### src/rtl/seq_div_pkg.sv
// Shared types for the seq_div iterative divider: FSM state encoding.
package seq_div_pkg;

    localparam int STATE_W = 2;

    typedef enum logic [STATE_W-1:0] {
        IDLE,
        DIV,
        FIX,
        DONE
    } state_t;

endpackage

### src/rtl/seq_div_addsub.sv
// Combinational add/subtract cell shared by the divide steps and the final remainder correction.
module seq_div_addsub #(
    parameter int N = 6
) (
    input  logic [N-1:0] a,
    input  logic [N-1:0] b,
    input  logic         sub,
    output logic [N-1:0] s
);

    assign s = sub ? (a - b) : (a + b);

endmodule

### src/rtl/seq_div.sv
// Iterative non-restoring divider behind a start/done handshake.
// Define SEQ_DIV_SIGNED_EN for two's-complement operands (truncating division with overflow flag).
module seq_div
    import seq_div_pkg::*;
#(
    parameter int WIDTH = 5
) (
    input  logic             clk,
    input  logic             rst,
    input  logic             start,
    input  logic [WIDTH-1:0] dividend,
    input  logic [WIDTH-1:0] divisor,
    output logic             busy,
    output logic             done,
    output logic [WIDTH-1:0] quotient,
    output logic [WIDTH-1:0] remainder,
    output logic             dz,
    output logic             v
);

    localparam int CW = $clog2(WIDTH + 1);

    state_t           state;
    state_t           state_next;
    logic [CW-1:0]    count;
    logic [WIDTH:0]   p;
    logic [WIDTH:0]   d;
    logic [WIDTH-1:0] q;
    logic             dz_cap;
    logic [WIDTH:0]   as_a;
    logic [WIDTH:0]   as_s;
    logic             as_sub;
    logic [WIDTH-1:0] r_mag;

`ifdef SEQ_DIV_SIGNED_EN
    logic sign_q;
    logic sign_r;
    logic ovf;

    function automatic logic [WIDTH-1:0] mag(input logic [WIDTH-1:0] x);
        return x[WIDTH-1] ? -x : x;
    endfunction
`else
    function automatic logic [WIDTH-1:0] mag(input logic [WIDTH-1:0] x);
        return x;
    endfunction
`endif

    // DIV feeds the shifted remainder and picks subtract/add from the old sign; FIX only ever adds D back.
    assign as_a   = (state == FIX) ? p : {p[WIDTH-1:0], q[WIDTH-1]};
    assign as_sub = (state == DIV) && !p[WIDTH];
    assign r_mag  = p[WIDTH] ? as_s[WIDTH-1:0] : p[WIDTH-1:0];

    seq_div_addsub #(.N(WIDTH + 1)) u_addsub (
        .a   (as_a),
        .b   (d),
        .sub (as_sub),
        .s   (as_s)
    );

    always_ff @(posedge clk) begin
        if (rst) state <= IDLE;
        else     state <= state_next;
    end

    always_comb begin
        state_next = state;
        busy       = (state != IDLE);
        case (state)
            IDLE:    if (start) state_next = DIV;
            DIV:     if (count == CW'(WIDTH - 1)) state_next = FIX;
            FIX:     state_next = DONE;
            DONE:    state_next = IDLE;
            default: state_next = IDLE;
        endcase
    end

    always_ff @(posedge clk) begin
        if (rst) begin
            count     <= '0;
            p         <= '0;
            d         <= '0;
            q         <= '0;
            dz_cap    <= 1'b0;
            done      <= 1'b0;
            quotient  <= '0;
            remainder <= '0;
            dz        <= 1'b0;
`ifdef SEQ_DIV_SIGNED_EN
            sign_q    <= 1'b0;
            sign_r    <= 1'b0;
            ovf       <= 1'b0;
            v         <= 1'b0;
`endif
        end else begin
            done <= (state == DONE);
            case (state)
                IDLE: begin
                    if (start) begin
                        count  <= '0;
                        p      <= '0;
                        q      <= mag(dividend);
                        d      <= {1'b0, mag(divisor)};
                        dz_cap <= (divisor == '0);
`ifdef SEQ_DIV_SIGNED_EN
                        sign_q <= dividend[WIDTH-1] ^ divisor[WIDTH-1];
                        sign_r <= dividend[WIDTH-1];
                        ovf    <= (dividend == {1'b1, {(WIDTH-1){1'b0}}}) && (divisor == '1);
`endif
                    end
                end
                DIV: begin
                    p     <= as_s;
                    q     <= {q[WIDTH-2:0], ~as_s[WIDTH]};
                    count <= count + CW'(1);
                end
                FIX: begin
`ifdef SEQ_DIV_SIGNED_EN
                    q <= sign_q ? -q : q;
                    p <= {1'b0, (sign_r ? -r_mag : r_mag)};
`else
                    p <= {1'b0, r_mag};
`endif
                end
                DONE: begin
                    quotient  <= q;
                    remainder <= p[WIDTH-1:0];
                    dz        <= dz_cap;
`ifdef SEQ_DIV_SIGNED_EN
                    v         <= ovf;
`endif
                end
                default: ;
            endcase
        end
    end

`ifndef SEQ_DIV_SIGNED_EN
    assign v = 1'b0;
`endif

endmodule

### config.mk
export PLATFORM = asap7
export DESIGN_NAME = seq_div
export DESIGN_NICKNAME = d
export VERILOG_FILES = /design/src/rtl/seq_div_pkg.sv /design/src/rtl/seq_div_addsub.sv /design/src/rtl/seq_div.sv
export SDC_FILE = /design/constraint.sdc
export NUM_CORES = 1
export LEC_CHECK = 0
export BUFFER_PORTS_ARGS = -buffer_cell BUFx2_ASAP7_75t_R
export CORE_ASPECT_RATIO = 1.1
export CORE_MARGIN = 1
export CORE_UTILIZATION = 40
export CORNER = TC
export DETAILED_ROUTE_END_ITERATION = 10
export HOLD_SLACK_MARGIN = 6.0
export SYNTH_ARGS = -nofsm -noshare
export SYNTH_HDL_FRONTEND = slang
export SYNTH_SLANG_ARGS = --single-unit
### constraint.sdc
# times in ps, capacitances in fF
create_clock -name clk -period 980 [get_ports clk]
set_input_delay 98 -clock clk [delete_from_list [all_inputs] [get_ports clk]]
set_output_delay 98 -clock clk [all_outputs]
set_load 1 [all_outputs]
### asap7_excerpts/config.mk
# Excerpt of asap7/config.mk
# A value set with ?= is a default, which the design's own settings replace.
export DONT_USE_CELLS          = *x1p*_ASAP7* *xp*_ASAP7*
export DONT_USE_CELLS          += SDF* ICG*
export IO_PLACER_H             ?= M4
export IO_PLACER_V             ?= M5
export MIN_ROUTING_LAYER       ?= M2
export MIN_CLK_ROUTING_LAYER   ?= M4
export MAX_ROUTING_LAYER       ?= M7
### asap7_excerpts/tech.lef
# Excerpt of asap7/lef/asap7_tech_1x_201209.lef
LAYER M2
  TYPE ROUTING ;
  DIRECTION HORIZONTAL ;
  WIDTH 0.018 ;
  PITCH 0.045 0.036 ;
END M2
LAYER M3
  TYPE ROUTING ;
  DIRECTION VERTICAL ;
  PITCH 0.036 ;
  WIDTH 0.018 ;
END M3
LAYER M4
  TYPE ROUTING ;
  DIRECTION HORIZONTAL ;
  PITCH 0.048 ;
  WIDTH 0.024 ;
END M4
LAYER M5
  TYPE ROUTING ;
  DIRECTION VERTICAL ;
  PITCH 0.048 ;
  WIDTH 0.024 ;
END M5
LAYER M6
  TYPE ROUTING ;
  DIRECTION HORIZONTAL ;
  PITCH 0.064 ;
  WIDTH 0.032 ;
END M6
LAYER M7
  TYPE ROUTING ;
  DIRECTION VERTICAL ;
  PITCH 0.064 ;
  WIDTH 0.032 ;
  TYPE ROUTING ;
  DIRECTION VERTICAL ;
END M7
# Excerpt of asap7/lef/asap7sc7p5t_28_R_1x_220121a.lef
SITE asap7sc7p5t
  CLASS CORE ;
  SIZE 0.054 BY 0.270 ;
END asap7sc7p5t
### asap7_excerpts/setRC.tcl
# Excerpt of asap7/setRC.tcl
# Resistance in kohm and capacitance in fF, per um of wire. Final timing uses extracted values instead.
set_layer_rc -layer M2 -resistance 4.62311E-02 -capacitance 1.84542E-01
set_layer_rc -layer M3 -resistance 3.63251E-02 -capacitance 1.53955E-01
set_layer_rc -layer M4 -resistance 2.03083E-02 -capacitance 1.89434E-01
set_layer_rc -layer M5 -resistance 1.93005E-02 -capacitance 1.71593E-01
set_layer_rc -layer M6 -resistance 1.18619E-02 -capacitance 1.76146E-01
set_layer_rc -layer M7 -resistance 1.25311E-02 -capacitance 1.47030E-01
set_wire_rc -signal -resistance 3.23151E-02 -capacitance 1.73323E-01
set_wire_rc -clock -resistance 5.13971E-02 -capacitance 1.44549E-01
### asap7_excerpts/cells.lib
/* An excerpt, not the whole library; the values are those that the flow read. Cells: for some kinds
   of gate, the type with the most instances after synthesis (run 1). Some cells of the worst setup
   path after synthesis (run 1) are included. Delay tables are given for some arcs of that path, cut
   to the rows and columns near its slews and loads. Units and nominal conditions, the same in each
   file, are given once. Other cells, attributes and tables are omitted. */
/* asap7/lib/NLDM/asap7sc7p5t_INVBUF_RVT_TT_nldm_220122.lib.gz */
library (asap7sc7p5t_INVBUF_RVT_TT_nldm_211120) {
  delay_model : table_lookup;
  capacitive_load_unit (1,ff);
  leakage_power_unit : "1pW";
  time_unit : "1ps";
  voltage_unit : "1V";
  nom_temperature : 25;
  nom_voltage : 0.7;
  operating_conditions (PVT_0P7V_25C) {
    process : 1;
    temperature : 25;
    voltage : 0.7;
  }
  lu_table_template (delay_template_7x7_x1) {
    variable_1 : input_net_transition;
    variable_2 : total_output_net_capacitance;
  }
  cell (BUFx3_ASAP7_75t_R) {
    area : 0.08748;
    pin (Y) {
      direction : output;
      function : "A";
      max_capacitance : 92.16;
      timing () {
        related_pin : "A";
        timing_sense : positive_unate;
        timing_type : combinational;
        cell_fall (delay_template_7x7_x1) {
          index_1 ("10, 20");
          index_2 ("5.76, 11.52, 23.04");
          values ( \
            "24.3236, 30.9962, 43.6936", \
            "27.9728, 34.4761, 47.1618" \
          );
        }
      }
    }
    pin (A) {
      direction : input;
      capacitance : 0.62959;
      rise_capacitance : 0.62959;
      fall_capacitance : 0.629566;
    }
  }
  cell (INVx1_ASAP7_75t_R) {
    area : 0.04374;
    leakage_power () {
      value : 51.1588;
    }
    pin (Y) {
      direction : output;
      function : "!A";
      max_capacitance : 46.08;
      timing () {
        related_pin : "A";
        timing_sense : negative_unate;
        timing_type : combinational;
        cell_fall (delay_template_7x7_x1) {
          index_1 ("40, 80");
          index_2 ("0.72, 1.44");
          values ( \
            "13.269, 17.8226", \
            "17.3575, 23.7179" \
          );
        }
      }
    }
    pin (A) {
      direction : input;
      capacitance : 0.619928;
      rise_capacitance : 0.619928;
      fall_capacitance : 0.619647;
    }
  }
  cell (INVx2_ASAP7_75t_R) {
    area : 0.05832;
    pin (Y) {
      direction : output;
      function : "!A";
      max_capacitance : 92.16;
      timing () {
        related_pin : "A";
        timing_sense : negative_unate;
        timing_type : combinational;
        cell_fall (delay_template_7x7_x1) {
          index_1 ("40, 80, 160");
          index_2 ("2.88, 5.76, 11.52");
          values ( \
            "17.2747, 24.2315, 34.7631", \
            "22.9061, 32.6405, 46.77", \
            "30.1373, 43.4081, 62.7872" \
          );
        }
      }
    }
    pin (A) {
      direction : input;
      capacitance : 1.19281;
      rise_capacitance : 1.19281;
      fall_capacitance : 1.19161;
    }
  }
}
/* asap7/lib/NLDM/asap7sc7p5t_OA_RVT_TT_nldm_211120.lib.gz */
library (asap7sc7p5t_OA_RVT_TT_nldm_211120) {
  lu_table_template (delay_template_7x7_x1) {
    variable_1 : input_net_transition;
    variable_2 : total_output_net_capacitance;
  }
  cell (OA211x2_ASAP7_75t_R) {
    area : 0.11664;
    leakage_power () {
      value : 158.446;
    }
    pin (Y) {
      direction : output;
      function : "(A1 * B * C) + (A2 * B * C)";
      max_capacitance : 92.16;
      timing () {
        related_pin : "A2";
        timing_sense : positive_unate;
        timing_type : combinational;
        cell_fall (delay_template_7x7_x1) {
          index_1 ("10, 20");
          index_2 ("1.44, 2.88");
          values ( \
            "32.887, 36.8456", \
            "35.7935, 39.7477" \
          );
        }
      }
    }
    pin (A1) {
      direction : input;
      capacitance : 0.488092;
      rise_capacitance : 0.483123;
      fall_capacitance : 0.488092;
    }
    pin (A2) {
      direction : input;
      capacitance : 0.516908;
      rise_capacitance : 0.516651;
      fall_capacitance : 0.516908;
    }
    pin (B) {
      direction : input;
      capacitance : 0.393812;
      rise_capacitance : 0.393812;
      fall_capacitance : 0.387549;
    }
    pin (C) {
      direction : input;
      capacitance : 0.404454;
      rise_capacitance : 0.404454;
      fall_capacitance : 0.395856;
    }
  }
  cell (OA21x2_ASAP7_75t_R) {
    area : 0.10206;
    pin (Y) {
      direction : output;
      function : "(A1 * B) + (A2 * B)";
      max_capacitance : 92.16;
      timing () {
        related_pin : "A2";
        timing_sense : positive_unate;
        timing_type : combinational;
        cell_fall (delay_template_7x7_x1) {
          index_1 ("5, 10, 20, 40");
          index_2 ("1.44, 2.88, 5.76");
          values ( \
            "23.7496, 27.2029, 32.9431", \
            "25.1128, 28.5773, 34.3032", \
            "28.2634, 31.7266, 37.4671", \
            "34.282, 37.7652, 43.53" \
          );
        }
      }
    }
    pin (A1) {
      direction : input;
      capacitance : 0.554684;
      rise_capacitance : 0.547145;
      fall_capacitance : 0.554684;
    }
    pin (A2) {
      direction : input;
      capacitance : 0.584891;
      rise_capacitance : 0.583924;
      fall_capacitance : 0.584891;
    }
    pin (B) {
      direction : input;
      capacitance : 0.572654;
      rise_capacitance : 0.572654;
      fall_capacitance : 0.565111;
    }
  }
}
/* asap7/lib/NLDM/asap7sc7p5t_SEQ_RVT_TT_nldm_220123.lib */
library (asap7sc7p5t_SEQ_RVT_TT_nldm_220123) {
  lu_table_template (delay_template_7x7) {
    variable_1 : input_net_transition;
    variable_2 : total_output_net_capacitance;
  }
  cell (DFFHQNx1_ASAP7_75t_R) {
    area : 0.2916;
    leakage_power () {
      value : 229.737;
    }
    pin (QN) {
      direction : output;
      function : "IQN";
      max_capacitance : 46.08;
      timing () {
        related_pin : "CLK";
        timing_sense : non_unate;
        timing_type : rising_edge;
        cell_rise (delay_template_7x7) {
          index_1 ("5, 10");
          index_2 ("2.88, 5.76, 11.52");
          values ( \
            "59.6949, 73.0025, 96.6372", \
            "61.4278, 74.7336, 98.3684" \
          );
        }
      }
    }
    pin (CLK) {
      direction : input;
      capacitance : 0.474736;
      rise_capacitance : 0.474467;
      fall_capacitance : 0.474736;
    }
    pin (D) {
      direction : input;
      capacitance : 0.558822;
      rise_capacitance : 0.558822;
      fall_capacitance : 0.555706;
    }
    ff (IQN,IQNN) {
      clocked_on : "CLK";
      next_state : "!D";
    }
  }
}
/* asap7/lib/NLDM/asap7sc7p5t_SIMPLE_RVT_TT_nldm_211120.lib.gz */
library (asap7sc7p5t_SIMPLE_RVT_TT_nldm_211120) {
  lu_table_template (delay_template_7x7_x1) {
    variable_1 : input_net_transition;
    variable_2 : total_output_net_capacitance;
  }
  cell (FAx1_ASAP7_75t_R) {
    area : 0.20412;
    pin (CON) {
      direction : output;
      function : "(!A * !B) + (!A * !CI) + (!B * !CI)";
      max_capacitance : 46.08;
    }
    pin (SN) {
      direction : output;
      function : "(A * B * !CI) + (A * !B * CI) + (!A * B * CI) + (!A * !B * !CI)";
      max_capacitance : 46.08;
      timing () {
        related_pin : "CI";
        timing_sense : non_unate;
        timing_type : combinational;
        cell_rise (delay_template_7x7_x1) {
          index_1 ("10, 20");
          index_2 ("0.72, 1.44");
          values ( \
            "35.89, 48.6914", \
            "38.7299, 51.8091" \
          );
        }
      }
    }
    pin (A) {
      direction : input;
      capacitance : 1.82696;
      rise_capacitance : 1.82329;
      fall_capacitance : 1.82696;
    }
    pin (B) {
      direction : input;
      capacitance : 1.99671;
      rise_capacitance : 1.99586;
      fall_capacitance : 1.99671;
    }
    pin (CI) {
      direction : input;
      capacitance : 1.49446;
      rise_capacitance : 1.4923;
      fall_capacitance : 1.49446;
    }
  }
  cell (NAND2x1_ASAP7_75t_R) {
    area : 0.08748;
    leakage_power () {
      value : 91.2355;
    }
    pin (Y) {
      direction : output;
      function : "(!A) + (!B)";
      max_capacitance : 46.08;
    }
    pin (A) {
      direction : input;
      capacitance : 0.990183;
      rise_capacitance : 0.990183;
      fall_capacitance : 0.953971;
    }
    pin (B) {
      direction : input;
      capacitance : 0.990331;
      rise_capacitance : 0.988843;
      fall_capacitance : 0.990331;
    }
  }
}
Word-level counts from Yosys, hierarchy flattened

Cells that the tools add are included.

Mux-type cells: 12
Equality and inequality tests: 7
Add/subtract/negate cells: 3
Bitwise operators: 1
Reduce and logical (&&, ||, !) cells: 12

Operators with widths:

| kind                                                                    | count |
|---|---|
| 6-bit 2-to-1 mux                                                        | 3 |
| 6-bit case mux with 3 select lines                                      | 1 |
| 5-bit 2-to-1 mux                                                        | 2 |
| 5-bit case mux with 2 select lines                                      | 1 |
| 2-bit case mux with 4 select lines                                      | 1 |
| 2-bit AND reduction                                                     | 4 |
| 6-bit by 5-bit adder with 6-bit output                                  | 1 |
| 3-bit case mux with 2 select lines                                      | 1 |
| 6-bit by 5-bit subtractor with 6-bit output                             | 1 |
| 5-bit zero test                                                         | 1 |
| 2-bit == test, second input constant                                    | 2 |
| 2-bit 2-to-1 mux                                                        | 2 |
| 2-bit inequality test, second input constant                            | 2 |
| 2-bit nonzero test                                                      | 2 |
| 3-bit by 1-bit adder with 3-bit output, second input constant           | 1 |
| 3-bit == test, second input constant                                    | 1 |
| 3-bit 2-to-1 mux                                                        | 1 |
| 3-bit AND reduction                                                     | 1 |
| 3-bit nonzero test                                                      | 1 |
| 2-bit by 1-bit == test with 1-bit output, second input constant         | 1 |
| 2-bit zero test                                                         | 1 |
| 2-bit by 1-bit inequality test with 1-bit output, second input constant | 1 |
| 1-bit logical AND                                                       | 1 |
| 1-bit zero test                                                         | 1 |
| 1-bit inverter                                                          | 1 |

Output and inout port bits: 14
Bits of input ports: 13
Flip-flop bits (word level): 34
Word-level logic and storage cells: 46

Depth between registers and ports, before layout

Gate-level depths: netlist (run 1).

Depth in word-level cells: 6
Depth in mapped cells: 11

Modules after synthesis

Synthesis (run 1) repeated with hierarchy kept, for this count alone.

Cell total of the unflattened synthesis: 224
Area total of the unflattened synthesis: 28.723 µm²

By module, submodules not included:

| module         | area each (µm²) | cells each | times used |
|---|---|---|---|
| seq_div        | 23.532          | 178        | 1 |
| seq_div_addsub | 5.190           | 46         | 1 |

Worst setup path before layout (run 1)

Ideal clock, no wire load.

Path kind: reg-to-reg
From: register state[0]
To: register p[3]
Arrival: 346.3 ps
Path slack: 613.6 ps
Stages on the path, launching flop included: 12
Path buffers: 1
Clock period less this slack: 366.4 ps
Data required time: 959.8 ps
Cells stage by stage: DFFHQNx1 > INVx2 > BUFx3 > OA21x2 > OA21x2 > MAJx2 > MAJx2 > FAx1 > INVx1 > OA211x2 > INVx1 > OA211x2

Word-level cells in the longest chain between the ends: 6
Elaborated cells between the ends (all ways): 14
Classes of those cells: add/sub (2); eq/ne (4); mux (4); reduce/logical (4)

RTL lines:

| what                                                                                                  | line                         | RTL |
|---|---|---|
| from (decl)                                                                                           | seq_div.sv:23                | `state_t state;` |
| from (signal assigned)                                                                                | seq_div.sv:63                | `else state <= state_next;` |
| 2-bit == test                                                                                         | seq_div.sv:50, seq_div.sv:97 |  |
| 6-bit 2-to-1 mux                                                                                      | seq_div.sv:50                | `assign as_a = (state == FIX) ? p : {p[WIDTH-1:0], q[WIDTH-1]};` |
| 6-bit by 5-bit adder with 6-bit output or 6-bit by 5-bit subtractor with 6-bit output (tied branches) | seq_div_addsub.sv:11         | `assign s = sub ? (a - b) : (a + b);` |
| 6-bit 2-to-1 mux                                                                                      | seq_div_addsub.sv:11         |  |
| 5-bit 2-to-1 mux                                                                                      | seq_div.sv:52                | `assign r_mag = p[WIDTH] ? as_s[WIDTH-1:0] : p[WIDTH-1:0];` |
| 6-bit case mux with 3 select lines                                                                    | seq_div.sv:97                | `case (state)` |
| to (signal assigned)                                                                                  | seq_div.sv:113               | `p <= as_s;` |
| to (signal assigned)                                                                                  | seq_div.sv:122               | `p <= {1'b0, r_mag};` |
| to (decl)                                                                                             | seq_div.sv:26                | `logic [WIDTH:0] p;` |

Parallel ways exist; a longest one is shown, timed or not. The select of a mux whose other input is x is not followed.
A chain may end at the register's enable or synchronous reset.

Final worst setup path (run 1)

From: register state[1]
To: register p[3]

The elaborated chain is that of the path after synthesis.

The excerpt's cells in the synthesized netlist (run 1)

Cells by type:

| library cell     | count | area of all instances (µm²) |
|---|---|---|
| DFFHQNx1         | 34    | 9.914 |
| OA211x2          | 26    | 3.033 |
| NAND2x1          | 26    | 2.274 |
| INVx1            | 24    | 1.050 |
| OA21x2           | 8     | 0.816 |
| INVx2            | 2     | 0.117 |
| FAx1             | 1     | 0.204 |
| BUFx3            | 1     | 0.087 |
| other types (26) | 91    | 10.177 |
| total            | 213   | 27.673 |

Worst setup path after synthesis (run 1), arc by arc

Ideal clock, no wire load.

Path kind: reg-to-reg
Clock arrival at the launching flip-flop: 0.0 ps

Arcs:

| library cell | arc       | edge in and out | slew at the input (ps) | fanout | load (fF) | arc delay (ps) | arrival at the output (ps) |
|---|---|---|---|---|---|---|---|
| DFFHQNx1     | CLK -> QN | rise -> rise    | 0.0                    | 4      | 3.27      | 59.8           | 59.8 |
| INVx2        | A -> Y    | rise -> fall    | 40.3                   | 5      | 2.95      | 17.5           | 77.2 |
| BUFx3        | A -> Y    | fall -> fall    | 19.2                   | 10     | 6.93      | 29.0           | 106.2 |
| OA21x2       | A2 -> Y   | fall -> fall    | 20.1                   | 1      | 0.58      | 26.2           | 132.5 |
| OA21x2       | A2 -> Y   | fall -> fall    | 8.5                    | 3      | 2.80      | 28.0           | 160.5 |
| MAJx2        | C -> Y    | fall -> fall    | 15.9                   | 3      | 2.50      | 33.1           | 193.5 |
| MAJx2        | C -> Y    | fall -> fall    | 15.9                   | 1      | 1.49      | 30.6           | 224.1 |
| FAx1         | CI -> SN  | fall -> rise    | 12.5                   | 2      | 1.17      | 44.6           | 268.6 |
| INVx1        | A -> Y    | rise -> fall    | 47.2                   | 1      | 0.52      | 12.6           | 281.3 |
| OA211x2      | A2 -> Y   | fall -> fall    | 14.0                   | 1      | 0.62      | 31.8           | 313.1 |
| INVx1        | A -> Y    | fall -> rise    | 12.8                   | 1      | 0.39      | 8.1            | 321.2 |
| OA211x2      | B -> Y    | rise -> rise    | 8.0                    | 1      | 0.56      | 25.1           | 346.3 |

Arrival: 346.3 ps
Data required time: 959.8 ps
Path slack: 613.6 ps

==> summary.md, run 1 <==
| Metric | Value |
|---|---|
| Clock Latency Late Sink | between 50 and 60 ps |
| Power per cell area | 3360 mW/mm2 |
| RSZ-0062 raised after global routing | false |
| Unique masters post-synth | 34 |
| Final layout net count | approximately 250 |
| Cell Area, Synth | between 20 and 30 um2 |
| Placed cell area | ~30 um2 |
| Vias | between 1500 and 2000 |
| Setup-failing EPs final | 0 |
| Layout fillers | between 300 and 400 |
| Worst slew margin | 0.392 |
| Most frequent cells in the layout | 34 x DFFHQNx1, 30 x BUFx2, 26 x NAND2x1, 26 x OA211x2, 24 x INVx1 |
| Commonest non-fill, non-tap cell in the layout | DFFHQNx1 |
| Hold Buf Count CTS | 0 |
| DIE HEIGHT | between 10 and 15 um |
| DRC viols | 0 |
| Post-synthesis compound-gate area fraction | 0.284 |
| Clock Skews | 4.47 ps |
| Prevailing post-synth register cell | DFFHQNx1 |
| Core area | 68.1 um2 |
| WL/cell | about 1.5 um |
| Startpoint types | flip-flop |
| Num CTS Buffers | 5 |
| Die area | around 110 um2 |
| Worst vdd ir | approximately 0.66 mV |
| Largest family of logic cells by synthesized area | compound AO/OA/AOI/OAI gates |
| Outcome | finished clean |
| Required @ worst endpoint | 1019 ps |
| Syn Area/Cell | ~0.13 um2 |
| Placement row count | 32 |
| Syn Nets | 227 |
| Fraction of synthesized cell area in xor and xnor cells | 0.0638 |
| Fin crit share | 0.459 |
| Post-synthesis adder-cell area fraction | 0.0216 |
| CTS root buf | BUFx2 |
| Worst slew pin tran | 194 ps |
| Mapped Cells | approximately 210 |
| # resized after CTS | 0 |
| Fin. Hold Viols | 0 |
| Setup_tns | 0 ps |
| Final Wtd Congestion | around 0.52 |
| Gr ovfl total | 0 |
| Io pins | 27 |
| Final Max Tran Viols | 0 |
| Fmax | between 2000 and 2500 MHz |
| Reg clk slew, reported paths | between 30 and 40 ps |
| Largest net degree at the start of global routing | 28 |
| Vias in the first global route | 1740 |
| H-tree levels | 2 |
| Seq/Total Area, Yosys | 0.358 |
| Post-CTS setup buffers | 0 |
| Area added between synthesis and finish | 12.4% |
| Critical path arrival | between 400 and 500 ps |
| All-Layer GR Usage | 0.0560 |
| CTS sink count | 34 |
| CP Capture Type | flip-flop |
| CTS tree | done |
| Initial DRC Count | 46 |
| Maxcap violations | 0 |
| DPL Wire Length | 342 um |
| WL final | ~450 um |
| Number of synthesized register bits | 34 |
| DR pass1 iterations | 2 |
| DR vias/cell | between 6 and 7 |
| Fraction of registers with async set or reset after synthesis | 0 |
| PortBufs | 25 |
| First-pass GRT wire length | ~760 um |
| Simple-Gate Fraction of Synth Area | 0.191 |
| CTS Buffer Depth | 2 |
| Layout cell share with drive strength beyond 1 | 0.414 |
| DRT antenna net count | 0 |
| Hold crit path type | reg2reg |
| Die X | roughly 10 um |
| Leak pwr | roughly 26 nW |
| Synth Warn # | 1 |
| Diode count | 0 |
| Crit Path Max Fanout | 20 |
| Final min period | around 450 ps |
| Fin area | roughly 31 um2 |
| Initial Util | 0.406 |
| Setup CP Type | reg2reg |
-- metal layers --
metal  wire length, um  up-vias  GRT usage
M7                   0        -          0
M6                   0        0          0
M5                  14        0     0.0215
M4                  27       14     0.0242
M3                 213       54      0.107
M2                 197     1008      0.122
M1                   -      773          -
-- Yosys cell counts (3+ instances only) --
library cell	instances	area, um2
OA21x2	8	0.816
OR2x2	3	0.262
BUFx2	11	0.802
AND2x2	5	0.437
MAJx2	3	0.394
OR3x1	5	0.437
NAND2x1	26	2.27
OAI22x1	3	0.437
XNOR2x2	6	0.962
NOR2x1	6	0.525
XOR2x2	5	0.802
DFFHQNx1	34	9.91
AOI211x1	5	0.875
AO21x1	11	0.962
AND3x1	11	0.962
INVx1	24	1.05
OA211x2	26	3.03
-- report_power, final --
part | switching (mW) | leakage, nW | total, mW | internal, mW
Combinational | 0.0130 | 17.9 | 0.0294 | 0.0164
Sequential | 0.00365 | 7.56 | 0.0480 | 0.0444
Clock | 0.0133 | 0.955 | 0.0271 | 0.0137
Total | 0.0300 | 26.4 | 0.104 | 0.0745
-- worst paths after layout --
check,slack [ps],depth (start not counted),from,endpoint
worst max-delay path,530,10,state[1]$_SDFFE_PP0P_,p[3]$_SDFFE_PP0P_
worst min-delay path,63,1,q[3]$_SDFFE_PP0P_,q[3]$_SDFFE_PP0P_
worst min register to register,63,1,q[3]$_SDFFE_PP0P_,q[3]$_SDFFE_PP0P_
worst max register to register,530,10,state[1]$_SDFFE_PP0P_,p[3]$_SDFFE_PP0P_
-- worst max-delay path, stage by stage, from the launching register on --
cell,delay (ps)
DFFHQNx1,126
INVx2,40
NAND2x1,47
AO21x1,34
MAJx2,31
MAJx2,27
FAx1,50
INVx1,14
OA211x2,32
INVx1,9
OA211x2,26
-- stage by stage --
stage | std cells | power [mW] | worst slack (ps) | hold slack, ps | util
final | 296 | 0.104 | 530 | 62.6 | 0.457
after floorplan | 213 | 0.0763 | 614 | 58.8 | -
after detailed placement | 289 | 0.0793 | 531 | 63.7 | 0.445
after CTS | 296 | 0.105 | 531 | 62.9 | 0.457
after global routing | 296 | 0.108 | 512 | 65.7 | 0.457
after global placement | 289 | 0.0791 | 537 | 63.1 | 0.445
-- sequential cells by signal, indices dropped and copies added, names as in the netlist --
register and count:
count 3, d 5, done 1, dz 1
dz_cap 1, p 6, q 5, quotient 5
remainder 5, state 2
-- final cells by class --
class                           instances  area (um2)  share of cell area
Multi-Input combinational cell        139        15.5               0.499
Sequential cell                        34        9.91               0.319
Tap cell                               64        1.87              0.0600
Timing Repair Buffer                   25        1.82              0.0586
Inverter                               26        1.17              0.0375
Clock buffer                            7       0.773              0.0248
Tie cell                                1      0.0437             0.00141
-- kinds of logic (layout without fill, tap and decap cells) --
| logic type | after synthesis | in the layout |
|---|---|---|
| and+or+nand+nor | 59 | 59 |
| buffers and inverters | 39 | 58 |
| xor gates and xnor gates | 11 | 11 |
| DFF | 34 | 34 |
| other | 1 | 1 |
| adders and majority gates | 4 | 4 |
| AOI/OAI and AO/OA | 65 | 65 |
Note: power is estimated with default switching activity, not from simulation.
==> run 2, diff against run 1 <==
==> constraint.sdc (replaced) <==
# times in ps, capacitances in fF
create_clock -name clk -period 370 [get_ports clk]
set_input_delay 37 -clock clk [delete_from_list [all_inputs] [get_ports clk]]
set_output_delay 37 -clock clk [all_outputs]
set_load 1 [all_outputs]
==> run 2 against run 1 <==
Flip-flop and latch count unchanged. Sequential power rose to 2.6 times the previous value. Sequential share of layout area down 1.0 points. Combinational power rose to 2.8 times the previous value.
==> summary.md, run 2 (synthesis gave the netlist of run 1 again) <==
| Metric | Value |
|---|---|
| Io pins | 27 |
| Switching pwr | 0.0808 mW |
| CTS sink count | 34 |
| Diode count | 0 |
| WL final | 465 um |
| CTS root buf | BUFx2 |
| WL/cell | around 1.5 um |
| Clock Power Share | 0.248 |
| Final min period | 352 ps |
| Fin area | approximately 32 um2 |
| Final layout net count | between 200 and 300 |
| Initial Util | 0.406 |
| Setup CP Type | reg2reg |
| Clock Latency Late Sink | between 50 and 60 ps |
| DPL Wire Length | 354 um |
| Commonest non-fill, non-tap cell in the layout | DFFHQNx1 |
| Comb pwr share | 0.298 |
| Power per cell area | approximately 8600 mW/mm2 |
| Layout cell share with drive strength beyond 1 | 0.445 |
| Placement row count | 32 |
| H-tree levels | 2 |
| DRC viols | 0 |
| Core area | about 68 um2 |
| CTS Buffer Depth | 2 |
| Worst slew margin | 0.716 |
| Worst slew pin tran | approximately 91 ps |
| Crit Path Max Fanout | 12 |
| Placed cell area | between 30 and 40 um2 |
| Gr ovfl total | 0 |
| DRT antenna net count | 0 |
| Final Wtd Congestion | around 0.52 |
| PortBufs | 25 |
| Area added between synthesis and finish | 16.1% |
| CP Capture Type | flip-flop |
| Outcome | finished clean |
| Num CTS Buffers | 5 |
| CTS tree | done |
| Vias in the first global route | approximately 1800 |
| Required @ worst endpoint | around 400 ps |
| Fmax | ~2800 MHz |
| FF-to-FF setup slack | about 18 ps |
| DIE HEIGHT | about 11 um |
| Final core occ | 0.472 |
| Post-CTS setup buffers | 0 |
| Startpoint types | flip-flop |
| Flop pwr share | 0.454 |
| Largest net degree at the start of global routing | 28 |
| Most frequent cells in the layout | 34 x DFFHQNx1, 32 x BUFx2, 26 x NAND2x1, 26 x OA211x2, 24 x INVx1 |
| Reg clk slew, reported paths | roughly 31 ps |
| Fin. Hold Viols | 0 |
| DR vias/cell | slightly above 6 |
| RSZ-0062 raised after global routing | false |
| Final Max Tran Viols | 0 |
| Die X | approximately 9.9 um |
| Die area | 106 um2 |
| Leak pwr | ~28 nW |
| Vias | ~1900 |
| Max FFs per register | 6 |
| Initial DRC Count | 50 |
| Setup_tns | 0 ps |
| Clock Skews | about 4.0 ps |
| Worst vdd ir | approximately 1.9 mV |
| Maxcap violations | 0 |
| First-pass GRT wire length | approximately 800 um |
| All-Layer GR Usage | 0.0575 |
| Setup-failing EPs final | 0 |
| Fin crit share | 0.952 |
| Hold crit path type | in2reg |
| DR pass1 iterations | 4 |
| Pint | 0.196 mW |
| Sw frac | 0.292 |
| Critical path arrival | just under 400 ps |
| Top reg by flops | p |
## run 2: cell types whose count changed in the layout (fill, tap and decap cells not counted), sizes merged
cell / previous run / this run
BUF: 32 / 45
## run 2: metal layers
metal | up-vias | global-route usage | wire length, um
M7 | - | 0 | 0
M6 | 0 | 0 | 0
M5 | 0 | 0.0276 | 16
M4 | 16 | 0.0222 | 46
M3 | 105 | 0.107 | 208
M2 | 996 | 0.127 | 194
M1 | 798 | - | -
## run 2: worst paths after layout
check	from	endpoint	depth (start not counted)
max	state[0]$_SDFFE_PP0P_	p[4]$_SDFFE_PP0P_	10
min	divisor[3]	d[3]$_SDFFE_PP0P_	2
max reg2reg	state[0]$_SDFFE_PP0P_	p[4]$_SDFFE_PP0P_	10
min reg2reg	q[3]$_SDFFE_PP0P_	q[3]$_SDFFE_PP0P_	1
## run 2: area by class of cell
| cell class | instances | area [um2] |
|---|---|---|
| Fill cell | 364 | 36.0 |
| Multi-Input combinational cell | 139 | 15.5 |
| Inverter | 26 | 1.17 |
| Clock buffer | 8 | 0.758 |
| Timing Repair Buffer | 37 | 2.86 |
| Sequential cell | 34 | 9.91 |
| Tie cell | 1 | 0.0437 |
| Tap cell | 64 | 1.87 |
## run 2: what timing repair did
item                      CTS  global route
resized for setup           0             0
hold endpoints to repair    0             1
hold buffers                0             1
## run 2: through the flow
step                power (mW)  cells  setup WS, ps  hold WS (ps)
floorplan                0.202    213          3.56          56.4
global placement         0.213    300          19.5          63.7
detailed placement       0.213    300          17.1          63.9
CTS                      0.278    308          17.8          8.40
global route             0.286    309          5.17          9.40
finish                   0.277    309          17.7          13.8
## run 2: critical path, cell delays in order, from the launching register on
cell and delay [ps]:
DFFHQNx1 63, BUFx3 34, AND3x1 29, OA21x2 28, MAJx2 30, MAJx2 27, FAx1 18, XOR2x2 38
XNOR2x2 35, OAI22x1 13, AND2x2 23
## run 2: power groups by stage
stage	registers, mW	clock network, mW	logic, mW
after detailed placement	0.130	0	0.0824
after CTS	0.125	0.0696	0.0826
after global placement	0.130	0	0.0822
final	0.125	0.0686	0.0825
after global routing	0.126	0.0734	0.0866
after floorplan	0.130	0	0.0726
